$ cat src/rtl/uart_pkg.sv
// Shared UART definitions: 16x-oversampling divisor table and frame state encoding.
// Used by both the transmitter and the receiver.
package uart_pkg;

  localparam int OVERSAMPLE = 16;

  // Cycles per 16x tick at 100 MHz, indexed by baud_select (300 .. 115200 baud).
  localparam logic [15:0] BAUD_DIVISOR [8] = '{
    16'd20833, 16'd5208, 16'd1302, 16'd651,
    16'd325,   16'd162,  16'd108,  16'd54
  };

  typedef enum logic [2:0] {
    IDLE,
    START,
    DATA,
    PARITY,
    STOP
  } uart_state_t;

endpackage

$ cat src/rtl/uart_tx_baud_gen.sv
// 16x tick generator: divisor lookup plus a free-running counter that emits a
// one-cycle tick every max_value cycles while enabled.
module uart_tx_baud_gen (
  input  logic       clk,
  input  logic       reset,
  input  logic       Tx_EN,
  input  logic [2:0] baud_select,
  output logic       tick
);
  import uart_pkg::*;

  logic [15:0] count;
  logic [15:0] max_value;
  logic [2:0]  baud_prev;
  logic        rate_change;

  assign max_value   = BAUD_DIVISOR[baud_select];
  assign rate_change = (baud_select != baud_prev);
  // A rate change restarts the period instead of finishing one at the old rate.
  assign tick        = Tx_EN && !rate_change && (count == max_value - 16'd1);

  always_ff @(posedge clk or negedge reset) begin
    if (!reset) begin
      count     <= '0;
      baud_prev <= '0;
    end else begin
      baud_prev <= baud_select;
      if (!Tx_EN || rate_change || tick) begin
        count <= '0;
      end else begin
        count <= count + 16'd1;
      end
    end
  end

endmodule

$ cat src/rtl/uart_transmitter.sv
// UART transmitter: start bit, 8 data bits LSB first, stop bit, each 16 ticks long.
// Define UART_TX_PARITY_EN to insert an even-parity bit before the stop bit.
module uart_transmitter #(
  parameter int CLK_HZ     = 100_000_000,
  parameter int OVERSAMPLE = 16
) (
  input  logic       clk,
  input  logic       reset,
  input  logic [2:0] baud_select,
  input  logic       Tx_EN,
  input  logic       Tx_WR,
  input  logic [7:0] Tx_DATA,
  output logic       TxD,
  output logic       Tx_BUSY
);
  import uart_pkg::*;

  if (OVERSAMPLE != uart_pkg::OVERSAMPLE) begin : g_oversample_check
    $error("uart_transmitter: divisor table is only valid for OVERSAMPLE=16");
  end
  if (CLK_HZ != 100_000_000) begin : g_clk_check
    $warning("uart_transmitter: divisor table assumes a 100 MHz clock");
  end

`ifdef UART_TX_PARITY_EN
  localparam uart_state_t AFTER_DATA = PARITY;
`else
  localparam uart_state_t AFTER_DATA = STOP;
`endif

  uart_state_t state, state_next;
  logic [2:0]  bit_index, bit_index_next;
  logic [3:0]  tick_count, tick_count_next;
  logic [7:0]  data_reg, data_next;
  logic        txd_next;
  logic        busy_next;
  logic        tick;
  logic        bit_done;
  logic        gen_en;

  // Holding the generator disabled for the accept cycle restarts its period
  // exactly at the start-bit edge.
  assign gen_en   = Tx_EN && !(Tx_WR && state == IDLE);
  assign bit_done = tick && (tick_count == 4'(OVERSAMPLE - 1));

  uart_tx_baud_gen u_baud_gen (
    .clk         (clk),
    .reset       (reset),
    .Tx_EN       (gen_en),
    .baud_select (baud_select),
    .tick        (tick)
  );

  always_ff @(posedge clk or negedge reset) begin
    if (!reset) begin
      state      <= IDLE;
      bit_index  <= '0;
      tick_count <= '0;
      data_reg   <= '0;
      TxD        <= 1'b1;
      Tx_BUSY    <= 1'b0;
    end else begin
      state      <= state_next;
      bit_index  <= bit_index_next;
      tick_count <= tick_count_next;
      data_reg   <= data_next;
      TxD        <= txd_next;
      Tx_BUSY    <= busy_next;
    end
  end

  always_comb begin
    state_next      = state;
    bit_index_next  = bit_index;
    tick_count_next = tick_count;
    data_next       = data_reg;

    if (!Tx_EN) begin
      state_next      = IDLE;
      bit_index_next  = '0;
      tick_count_next = '0;
    end else begin
      if (state != IDLE && tick) begin
        tick_count_next = tick_count + 4'd1;
      end
      case (state)
        IDLE: begin
          if (Tx_WR) begin
            state_next      = START;
            data_next       = Tx_DATA;
            bit_index_next  = '0;
            tick_count_next = '0;
          end
        end
        START: begin
          if (bit_done) state_next = DATA;
        end
        DATA: begin
          if (bit_done) begin
            bit_index_next = bit_index + 3'd1;
            if (bit_index == 3'd7) state_next = AFTER_DATA;
          end
        end
`ifdef UART_TX_PARITY_EN
        PARITY: begin
          if (bit_done) state_next = STOP;
        end
`endif
        STOP: begin
          if (bit_done) state_next = IDLE;
        end
        default: state_next = IDLE;
      endcase
    end

    // Outputs are registered from the next state so TxD/Tx_BUSY switch on the
    // same edge as the state itself.
    txd_next = 1'b1;
    case (state_next)
      START:   txd_next = 1'b0;
      DATA:    txd_next = data_next[bit_index_next];
`ifdef UART_TX_PARITY_EN
      PARITY:  txd_next = ^data_next;
`endif
      default: txd_next = 1'b1;
    endcase
    busy_next = (state_next != IDLE);
  end

endmodule

$ cat config.mk
export PLATFORM = asap7
export DESIGN_NAME = uart_transmitter
export DESIGN_NICKNAME = d
export VERILOG_FILES = /design/src/rtl/uart_pkg.sv /design/src/rtl/uart_tx_baud_gen.sv /design/src/rtl/uart_transmitter.sv
export SDC_FILE = /design/constraint.sdc
export NUM_CORES = 1
export LEC_CHECK = 0
export BUFFER_PORTS_ARGS = -buffer_cell BUFx2_ASAP7_75t_R
export CAP_MARGIN = 5
export CORE_ASPECT_RATIO = 1.5
export CORE_MARGIN = 1.2
export CORE_UTILIZATION = 45
export CORNER = BC
export DETAILED_ROUTE_END_ITERATION = 8
export REMOVE_ABC_BUFFERS = 1
export SETUP_SLACK_MARGIN = 10.0
export SLEW_MARGIN = 0
export SYNTH_ARGS = -nofsm -noshare
export SYNTH_HDL_FRONTEND = slang
export SYNTH_SLANG_ARGS = --single-unit
$ cat constraint.sdc
# times in ps, capacitances in fF
create_clock -name clk -period 385 [get_ports clk]
set_input_delay 77 -clock clk [delete_from_list [all_inputs] [get_ports clk]]
set_output_delay 77 -clock clk [all_outputs]
set_load 2 [all_outputs]
# ---- Yosys cells after proc, flatten, opt, wreduce, memory -nomap -nowiden
# Memory sizes are Yosys's and may differ from the RTL's.
# Index checks and enable logic that the tools add are counted.
dict set report totals {
  ff_bits 39
  rom_bits 128
  input_bits 15
  out_inout_bits 2
  elab_cells 63
  mem_count 1
}
dict set report op_classes {
  n_addsub 4
  order_cmp 2
  n_eq_ne 9
  mux 24
  n_bitwise 1
  n_reduce_logical 14
}
# memory words word_bits rd rd_ports_with_merged_regs wr line
set mem_list {}
lappend mem_list {{(no name shown)} 8 16 1 0 0 uart_tx_baud_gen.sv:17} ;# assign max_value = BAUD_DIVISOR[baud_select];
# cell n
set ops {}
lappend ops {{$mux W16} 3}
lappend ops {{$mux W3} 9}
lappend ops {{$mux W8} 3}
lappend ops {{$add A16 B1 Y16 const B} 1}
lappend ops {{$eq A16 B16 Y1} 1}
lappend ops {{$mux W4} 4}
lappend ops {{$sub A16 B1 Y16 const B} 1}
lappend ops {{$pmux W3 S4} 1}
lappend ops {{$eq A3 B1 Y1 const B} 2}
lappend ops {{$eq A3 B2 Y1 const B} 2}
lappend ops {{$eq A3 B3 Y1 const B} 2}
lappend ops {{$logic_and A1 B1 Y1} 6}
lappend ops {{$pmux W3 S2} 1}
lappend ops {{$reduce_bool A3 Y1} 2}
lappend ops {{$add A4 B1 Y4 const B} 1}
lappend ops {{$eq A4 B4 Y1 const B} 1}
lappend ops {{$ge A4 B4 Y1 const B} 1}
lappend ops {{$lt A3 B4 Y1 const B} 1}
lappend ops {{$not A3 Y4} 1}
lappend ops {{$add A3 B1 Y3 const B} 1}
lappend ops {{$bmux W1 S3} 1}
lappend ops {{$logic_not A1 Y1} 3}
lappend ops {{$logic_not A3 Y1} 1}
lappend ops {{$ne A3 B3 Y1} 1}
lappend ops {{3 further kinds} 4}

# ---- Longest topological paths before layout
# Gate-level depths: netlist of run 1.
dict set report logic_depth {
  word_depth 14
  ltp_mapped 13
  depth_no_buf 11
}

# ---- Hierarchy
# From an unflattened synthesis of run 1, not the netlist that was laid out.
dict set report hier_totals {
  hier_cells 262
  hier_area_um2 37.441
}
# module instances cells_each area_per_inst_um2 seq_area_each_um2
set modules_own_cells {}
lappend modules_own_cells {uart_tx_baud_gen 1 147 20.718 7.203}
lappend modules_own_cells {uart_transmitter 1 115 16.723 7.582}

# ---- Worst setup path after synthesis of run 1
# No wires, ideal clock.
dict set report synth_path {
  kind {in2reg}
  from {input baud_select[1]}
  to {register TxD}
  setup_ps 14.9
  arrival_time_ps 324.7
  t_required_ps 370.1
  path_slack_ps 45.4
  path_stages 13
  n_path_buf 2
  cell_sequence {BUFx6f BUFx12f NOR2x2 XNOR2x2 OR4x1 OR5x1 AO21x1 OR5x1 AO31x2 INVx4 OR2x2 AO221x1 AO32x1}
}
dict set report synth_between {
  elab_chain_cells 14
  word_cells_on_any_way 24
  cone_classes {add/sub (1); eq/ne (4); mux (13); bitwise (1); reduce/logical (4); memory (1)}
}
# item line
set synth_rtl {}
lappend synth_rtl {{from (decl)} uart_transmitter.sv:9} ;# input logic [2:0] baud_select,
lappend synth_rtl {{$not A3 Y4 (implied by the code)} uart_tx_baud_gen.sv:17}
lappend synth_rtl {{$mem_v2 Z8 W16} n/a}
lappend synth_rtl {{$mux W16 (implied by the code) (2 in a row)} uart_tx_baud_gen.sv:17}
lappend synth_rtl {{$sub A16 B1 Y16} uart_tx_baud_gen.sv:20} ;# assign tick = Tx_EN && !rate_change && (count == max_value - 16'd1);
lappend synth_rtl {{$eq A16 B16 Y1} uart_tx_baud_gen.sv:20}
lappend synth_rtl {{$logic_and A1 B1 Y1 (*)} uart_tx_baud_gen.sv:20}
lappend synth_rtl {{$logic_and A1 B1 Y1 (*)} uart_transmitter.sv:44} ;# assign bit_done = tick && (tick_count == 4'(OVERSAMPLE - 1));
lappend synth_rtl {{$mux W3 (*)} uart_transmitter.sv:99} ;# if (bit_done) begin
lappend synth_rtl {{$pmux W3 S2 (*)} uart_transmitter.sv:86} ;# case (state)
lappend synth_rtl {{$mux W3 (*)} uart_transmitter.sv:78} ;# if (!Tx_EN) begin
lappend synth_rtl {{net bit_index_next[1]} uart_transmitter.sv:32} ;# logic [2:0] bit_index, bit_index_next;
lappend synth_rtl {{$bmux W1 S3 (*)} uart_transmitter.sv:121} ;# DATA: txd_next = data_next[bit_index_next];
lappend synth_rtl {{$mux W1 (implied by the code) (*)} uart_transmitter.sv:121}
lappend synth_rtl {{$pmux W1 S2 (*)} uart_transmitter.sv:119} ;# case (state_next)
lappend synth_rtl {{net txd_next} uart_transmitter.sv:35} ;# logic txd_next;
lappend synth_rtl {{to (signal assigned)} uart_transmitter.sv:67} ;# TxD <= txd_next;
lappend synth_rtl {{to (decl)} uart_transmitter.sv:13} ;# output logic TxD,
# The timed path passes the listed nets; every way through them passes the cells marked *. The select of a mux whose other input is x is not followed.

# ---- Final worst setup path of run 1
dict set report layout_path {
  from {register u_baud_gen.count[2]}
  to {register u_baud_gen.count[15]}
}
dict set report layout_between {
  elab_chain_cells 4
  word_cells_on_any_way 5
  cone_classes {add/sub (1); eq/ne (1); mux (1); reduce/logical (2)}
}
# item line
set layout_rtl {}
lappend layout_rtl {{from (decl)} uart_tx_baud_gen.sv:12} ;# logic [15:0] count;
lappend layout_rtl {{from (signal assigned)} uart_tx_baud_gen.sv:31} ;# count <= count + 16'd1;
lappend layout_rtl {{parallel branches: the longest is 3 deep, another holds $add A16 B1 Y16} n/a}
lappend layout_rtl {{$mux W16 (*)} uart_tx_baud_gen.sv:28} ;# if (!Tx_EN || rate_change || tick) begin
# Mark *: on every way between the ends.

==> results summary, run 1 <==
The critical path's largest stage delay is 60 ps. The worst-skew pair later-pin latency came out at 43 ps. The total power is 0.280 mW. The power density of the placed cells came out at 6390 nW/um2.

The predominant post-synthesis flop cell is DFFASRHQNx1_ASAP7_75t_R. The via count of the first global-routing pass is 2493. For this configuration, the core starts out at a cell density of 0.461.

The final non-filler cell total came out at 418. The post-synthesis cell type count came out at 38. The required time at the worst-slack endpoint is 415 ps.

Setup repair after global routing left no endpoint under its margin. The largest fanout of any net on the critical path is 5. The data arrival time of the critical path is 372 ps. The share of the yosys chip area belonging to registers is 0.389. Of the available clock period, the critical path in the final layout requires 0.888. The count of yosys warnings during synthesis is 1.

The routed wirelength normalized by instance count is 1.70 um. The actual slew at the worst max-slew pin came out at 131 ps. The cell at the slowest stage of the critical path is DFFASRHQNx1_ASAP7_75t_R. The max-capacitance violation count came out at 0. The post-CTS setup repair buffer count is 0.

In this run the core area contains 41 standard-cell rows. The die covers 135 um2. The die span in y is 13.7 um. The worst-case clock skew is 2.95 ps. By instance count, the leading cell after synthesis is DFFASRHQNx1_ASAP7_75t_R.

The worst relative slew slack came out at 0.592. STA classifies the critical path endpoint as a flip-flop. The area of the mapped netlist came out at 38.1 um2. In this run the horizontal extent of the chip is 9.91 um. The total wire length is 711 um. The count of H-tree levels built during CTS came out at 2. The post-cts resize count is 0. By count the netlist is led by 39 x DFFASRHQNx1_ASAP7_75t_R, 32 x NAND2x1_ASAP7_75t_R, 25 x INVx1_ASAP7_75t_R. On the critical path the largest part of the delay comes from simple AND/OR/NAND/NOR gates. The worst vdd rail ir drop is 2870 uV. The number of buffer cells added on primary ports came out at 16. The setup slack of the critical path after layout is 43.1 ps.

The area fraction of the dominant cell type after synthesis is 0.389. TritonCTS built the clock tree. The final hold violation count came out at 0.

The first routing iteration left 37 violations. The number of max-slew violations in the final report came to 0. The switching power summed over all nets is 0.0864 mW. The clock buffer count from CTS came out at 5. The largest buffer count on any clock path is 2. Using the TritonRoute via totals, the vias-per-cell ratio works out to 6.33. The clock-pin slew reported for the worst setup and hold paths after clock tree synthesis came out at 18 ps. In this run the worst hold path is classified as in -> reg.

In this run the mean area of a mapped cell was 0.137 um2. By area the synthesized netlist is led by DFFASRHQNx1_ASAP7_75t_R 39%, NAND2x1_ASAP7_75t_R 7.4%, AND3x1_ASAP7_75t_R 5.5%. The number of nets with antenna violations after detailed routing is 0. The final net count came out at 350.

Derived from the worst setup path, the maximum achievable clock frequency is 2930 MHz. The fraction of final layout cells with drive strength greater than 1 is 0.283. The clock period minus worst slack came out at 342 ps. The core utilization of the finished layout is 0.531.

The combinational share of power is 0.196. The leftover overflow at the end of global routing is 0. The largest total area in the synthesized netlist belongs to DFFASRHQNx1_ASAP7_75t_R.

The cell that appears most often on the critical path is OR3x1_ASAP7_75t_R. The cts-stage hold buffer count is 0. The remaining design rule violation count is 0.

The async set-or-reset flop fraction in the synthesized netlist is 1.00. The pin count of the biggest net entering global routing came out at 40. Before antenna repair, the detailed router went through 4 iterations. The leakage component of the power is 22.3 nW. The placer's final routability congestion estimate came out at 0.580. The tree built by TritonCTS fans out to 39 sinks. 0 antenna diodes ended up in the layout. The register share of total power came out at 0.398.

The core box area is 82.5 um2. The number of register bits inferred by synthesis is 39. In the synthesized netlist, the number of instances is 278. The number of flip-flops in the largest register is 16. The internal power of the cells came out at 0.194 mW. Setup total negative slack on the finished layout was measured at 0 ps. Traced cell by cell, the critical path runs through OR3x1, OR2x2, OR3x1, OR3x1, OR3x1, OR3x1, OR3x1, OR2x2, XOR2x2, AND2x2.

Of the total power, the clock network draws 0.406. The category of the critical setup timing path is reg -> reg. The synthesis-to-layout area growth came out at 15.1%. The worst setup path is launched from a flip-flop. The run finished with clean final reports. The number of buffer and inverter stages on the critical path is 0.

The placed cell count came out at 410. The I/O pin count came out at 17. Of the total power, the share spent switching nets is 0.309. The first global-routing pass estimated 1170 um of wire. The final-report setup violation count came out at 0. The post-placement setup slack is 15.6 ps. In the global route stage, overall resource usage came out at 0.0673.

The tree is rooted in a BUFx4_ASAP7_75t_R. The total number of vias is 2648. The estimated wirelength of the detail-placed design is 554 um.
==> cell usage in the layout, fill, tap and decap left out, types with 2 or more instances in the layout <==
master,instances
OR4x1_ASAP7_75t_R,8
NAND2x1_ASAP7_75t_R,32
AOI21x1_ASAP7_75t_R,4
OR2x2_ASAP7_75t_R,13
INVx1_ASAP7_75t_R,25
BUFx4_ASAP7_75t_R,5
XOR2x2_ASAP7_75t_R,6
OA31x2_ASAP7_75t_R,3
OA211x2_ASAP7_75t_R,7
OA21x2_ASAP7_75t_R,9
OR3x1_ASAP7_75t_R,20
OR5x1_ASAP7_75t_R,5
AO32x1_ASAP7_75t_R,2
BUFx2_ASAP7_75t_R,16
BUFx3_ASAP7_75t_R,7
DFFASRHQNx1_ASAP7_75t_R,39
XNOR2x2_ASAP7_75t_R,7
OAI21x1_ASAP7_75t_R,5
AND4x1_ASAP7_75t_R,5
AND3x1_ASAP7_75t_R,24
AO21x1_ASAP7_75t_R,15
NOR2x1_ASAP7_75t_R,10
AND2x2_ASAP7_75t_R,12
AO31x2_ASAP7_75t_R,3
TIEHIx1_ASAP7_75t_R,39
==> path summary, 6_finish.rpt <==
kind	startpoint	end	slack, ps	cells after the start
worst max-delay path	u_baud_gen.count[2]	u_baud_gen.count[15]	43	10
worst min-delay path	baud_select[2]	u_baud_gen.baud_prev[2]	40	1
worst max register to register	u_baud_gen.count[2]	u_baud_gen.count[15]	43	10
worst min register to register	data_reg[4]	data_reg[4]	46	2
max in group asynchronous	reset	TxD	278	1
min in group asynchronous	reset	data_reg[5]	54	1
==> metal layers <==
metal	vias to the layer above	routed length (um)	global-route usage
M1	1027	-	-
M2	1521	251	0.125
M3	88	409	0.162
M4	12	34	0.0170
M5	0	15	0.0196
M6	0	0	0
M7	-	0	0
==> final cells by class <==
| cell class | count | area, um2 |
|---|---|---|
| clock buffer | 7 | 0.919 |
| clock inverter | 1 | 0.0729 |
| fill | 490 | 38.7 |
| inverter | 27 | 1.24 |
| multi-input combinational | 199 | 20.8 |
| sequential | 39 | 14.8 |
| tap | 82 | 2.39 |
| tie | 39 | 1.71 |
| timing repair buffer | 24 | 1.92 |
==> power groups by stage <==
| stage | logic, mW | clock network, mW | registers, mW |
|---|---|---|---|
| after global placement | 0.0549 | 0 | 0.114 |
| after detailed placement | 0.0550 | 0 | 0.114 |
| after CTS | 0.0552 | 0.116 | 0.111 |
| after floorplan | 0.0391 | 0 | 0.114 |
| after global routing | 0.0579 | 0.120 | 0.112 |
| final | 0.0550 | 0.114 | 0.111 |
==> worst register-to-register path, delay by kind of cell (launching register included) <==
kind,cells,stage delay (ps)
flops,1,60
xor+xnor,1,24
simple gates,9,247
==> logic make-up after synthesis <==
group / count (synthesis) / share of synthesized area
buffers and inverters: 39 / 0.0648
AOI/OAI and AO/OA: 52 / 0.165
DFF: 39 / 0.389
and+or+nand+nor: 132 / 0.316
other: 1 / 0.00115
xor gates and xnor gates: 15 / 0.0640
==> stage by stage <==
| step | cell area, um2 | hold WS, ps |
|---|---|---|
| floorplan | 38.5 | 44.4 |
| global placement | 42.8 | 45.3 |
| detailed placement | 42.8 | 45.9 |
| CTS | 43.8 | 39.5 |
| global route | 43.8 | 37.9 |
| finish | 43.8 | 39.6 |
Note: power is estimated with default switching activity, not from simulation.
==> run 2, diff against run 1 <==
Settings changed: CELL_PAD_IN_SITES_DETAIL_PLACEMENT set to 1, CELL_PAD_IN_SITES_GLOBAL_PLACEMENT set to 2, CORE_UTILIZATION 45 to 30, PLACE_DENSITY_LB_ADDON set to 0.1.
==> run 2 against run 1 <==
Compared with the run above: largest power group is now registers; via count decreased by 3.4%; sequential share of layout area fell by 0.36 points; largest cell class unchanged; sequential power hardly changed; combinational power up 2%.
==> results summary, run 2 (synthesized netlist as in run 1, its figures left out) <==
The clock buffer count from CTS is 5 (unchanged). Setup repair after global routing left no endpoint under its margin. The largest fanout of any net on the critical path was 8 (+3). The post-CTS setup repair buffer count is 0 (unchanged). The number of flip-flops in the largest register is 16 (unchanged). The die span in y came out at 16.2 um (+19%). STA classifies the critical path endpoint as a flip-flop.

The core box area came out at 123 um2 (+49%). The highest clock rate is 3020 MHz (+3.4%). The final non-filler cell total came to 439 (+5.0%). The filler cell count in the final layout came out at 766 (+56%). The fraction of the cycle the final worst path needs is 0.859 (-0.0293). The via count of the first global-routing pass is 2636 (+5.7%).

The overall die area came out at 188 um2 (+39%). The amount of wire on M3 after detailed routing is 466 um (+14%). The global-route wire length before repair is 1300 um (+12%). The sum of routed wire segments on M2 came out at 306 um (+22%). The fraction of final layout cells with drive strength greater than 1 came out at 0.289 (+0.00635). The number of nets with antenna violations after detailed routing came to 0 (unchanged). The combinational share of power is 0.217 (+0.021). The final net count was 353 (+0.86%). The number of buffer cells added on primary ports is 16 (unchanged). The required time at the worst-slack endpoint came to 416 ps (about the same). The total number of vias is 2557 (-3.4%).

The post-cts resize count is 0 (unchanged). The estimated wirelength of the detail-placed design came out at 644 um (+16%). The DRC marker count from the first detailed-route iteration came out at 43 (+16%). The clock-pin slew reported for the worst setup and hold paths after clock tree synthesis was 18 ps (about the same).

The worst-skew pair later-pin latency is 43 ps (about the same). The total wire length is 812 um (+14%). The worst relative slew slack was 0.585 (-0.00696).

The placer's final routability congestion estimate is 0.539 (-7.0%). The routed wirelength normalized by instance count is 1.85 um (+8.7%). The root buffer cell is BUFx4_ASAP7_75t_R.

The clock period minus worst slack is 331 ps (-11.3 ps). The average vias per placed instance is 5.82 (-8.1%). The worst hold slack is 44.3 ps (+4.63 ps). The synthesis-to-layout area growth came out at 16.3%. The run finished with clean final reports. The number of clock sinks seen by CTS came out at 39 (unchanged).

The sum of M4 wire segment lengths after detailed routing is 26 um (-24%). The max-capacitance violation count came out at 0 (unchanged). The placed cell count is 431 (+5.1%). The actual slew at the worst max-slew pin is 133 ps (+2.23 ps).

The pin count of the biggest net entering global routing is 40 (unchanged). The switching power summed over all nets is 0.0890 mW (+3.0%). The I/O pin count came to 17 (unchanged). The total inserted antenna cells came out at 0 (unchanged).

The remaining design rule violation count came out at 0 (unchanged). The leakage component of the power is 22.2 nW (-0.30%). The overall fraction of global-route tracks in use came out at 0.0544 (-0.0128). The worst-case clock skew is 2.81 ps (-0.135 ps). By startpoint and endpoint, the worst setup path is classified as reg -> reg.

The number of iterations in the first detailed-routing pass is 2 (-2). The internal power of the cells was 0.169 mW (-12%). The total power is 0.258 mW (-7.7%). The setup TNS came out at 0 ps (unchanged). The final hold violation count is 0 (unchanged).

The number of max-slew violations in the final report came out at 0 (unchanged). The TritonCTS clock tree is built. The switching share of power is 0.344 (+0.0356). The site row count is 50 (+22%). The data arrival time of the critical path is 361 ps (-11 ps). The top cell types in the final layout, fill and taps aside, are 39 x DFFASRHQNx1_ASAP7_75t_R, 39 x TIEHIx1_ASAP7_75t_R, 32 x NAND2x1_ASAP7_75t_R.

The part of the total power dissipated in the clock network came out at 0.353 (-0.053). STA classifies the critical path startpoint as a flip-flop. The horizontal extent of the die came to 11.6 um (+17%). The power density of the placed cells was 5840 nW/um2 (-8.6%). The cts-stage hold buffer count is 0 (unchanged).

The register share of total power is 0.431 (+0.033). The worst vdd rail ir drop was 1790 uV (-38%). The final-report setup violation count came out at 0 (unchanged). The min-delay analysis places its worst path in the category in -> reg. The starting density of the core was 0.309 (-0.152). The leftover overflow at the end of global routing is 0 (unchanged).

The largest buffer count on any clock path came out at 2 (unchanged). The count of H-tree levels built during CTS was 2 (unchanged).
-- run 2: changes by cell type in the layout (fill, tap and decap cells not counted), sizes merged --
| cell | previous run | this run |
|---|---|---|
| INV | 28 | 29 |
| BUF | 31 | 33 |
-- run 2: path summary, 6_finish.rpt --
check | start | slack [ps] | endpoint | cells after the start
setup / recovery | state[0] | 54 | TxD | 11
min in group asynchronous | reset | 57 | Tx_BUSY | 1
hold reg to reg | data_reg[1] | 46 | data_reg[1] | 2
setup reg to reg | state[0] | 54 | TxD | 11
max in group asynchronous | reset | 279 | TxD | 1
hold / removal | baud_select[1] | 44 | u_baud_gen.baud_prev[1] | 1
-- run 2: final cells by class --
cell class	instances	area [um2]	area share
multi-input cells	199	20.8	0.469
flip-flops and latches	39	14.8	0.334
well taps	100	2.92	0.0659
repair buffers	27	2.13	0.0481
tie cells	39	1.71	0.0385
inverters	27	1.24	0.0280
clock buffers	6	0.583	0.0132
clock inverters	2	0.146	0.00329
-- run 2: per-stage QoR --
stage          setup slack (ps)  area [um2]  utilization
2_1_floorplan              54.7        38.5            -
4_1_cts                    55.2        44.3        0.359
3_3_place_gp               18.7        43.5        0.353
6_report                   54.4        44.3        0.359
3_5_place_dp               16.0        43.5        0.353
5_1_grt                    43.7        44.3        0.359
-- run 2: power by group through the flow --
stage / clock, mW / combinational (mW) / sequential, mW
after floorplan: 0 / 0.0391 / 0.114
after global placement: 0 / 0.0564 / 0.114
after detailed placement: 0 / 0.0565 / 0.114
after CTS: 0.0935 / 0.0566 / 0.111
after global routing: 0.0976 / 0.0593 / 0.112
final: 0.0912 / 0.0561 / 0.111
-- run 2: worst max-delay path, cell delays in order, from the launching register on --
cell                     delay [ps]
DFFASRHQNx1_ASAP7_75t_R          63
AND4x1_ASAP7_75t_R               31
OR5x1_ASAP7_75t_R                36
AO31x2_ASAP7_75t_R               19
OR5x1_ASAP7_75t_R                37
AO21x1_ASAP7_75t_R               21
OR5x1_ASAP7_75t_R                35
AO31x2_ASAP7_75t_R               20
INVx4_ASAP7_75t_R                 7
OR2x2_ASAP7_75t_R                14
AO221x1_ASAP7_75t_R              13
AO32x1_ASAP7_75t_R               17
-- run 2: per-layer routing --
metal	vias up	share of wire	global-route usage
M7	-	0	0
M6	0	0	0
M5	0	0.016	0.0146
M4	7	0.032	0.0118
M3	50	0.57	0.128
M2	1466	0.38	0.106
M1	1034	-	-
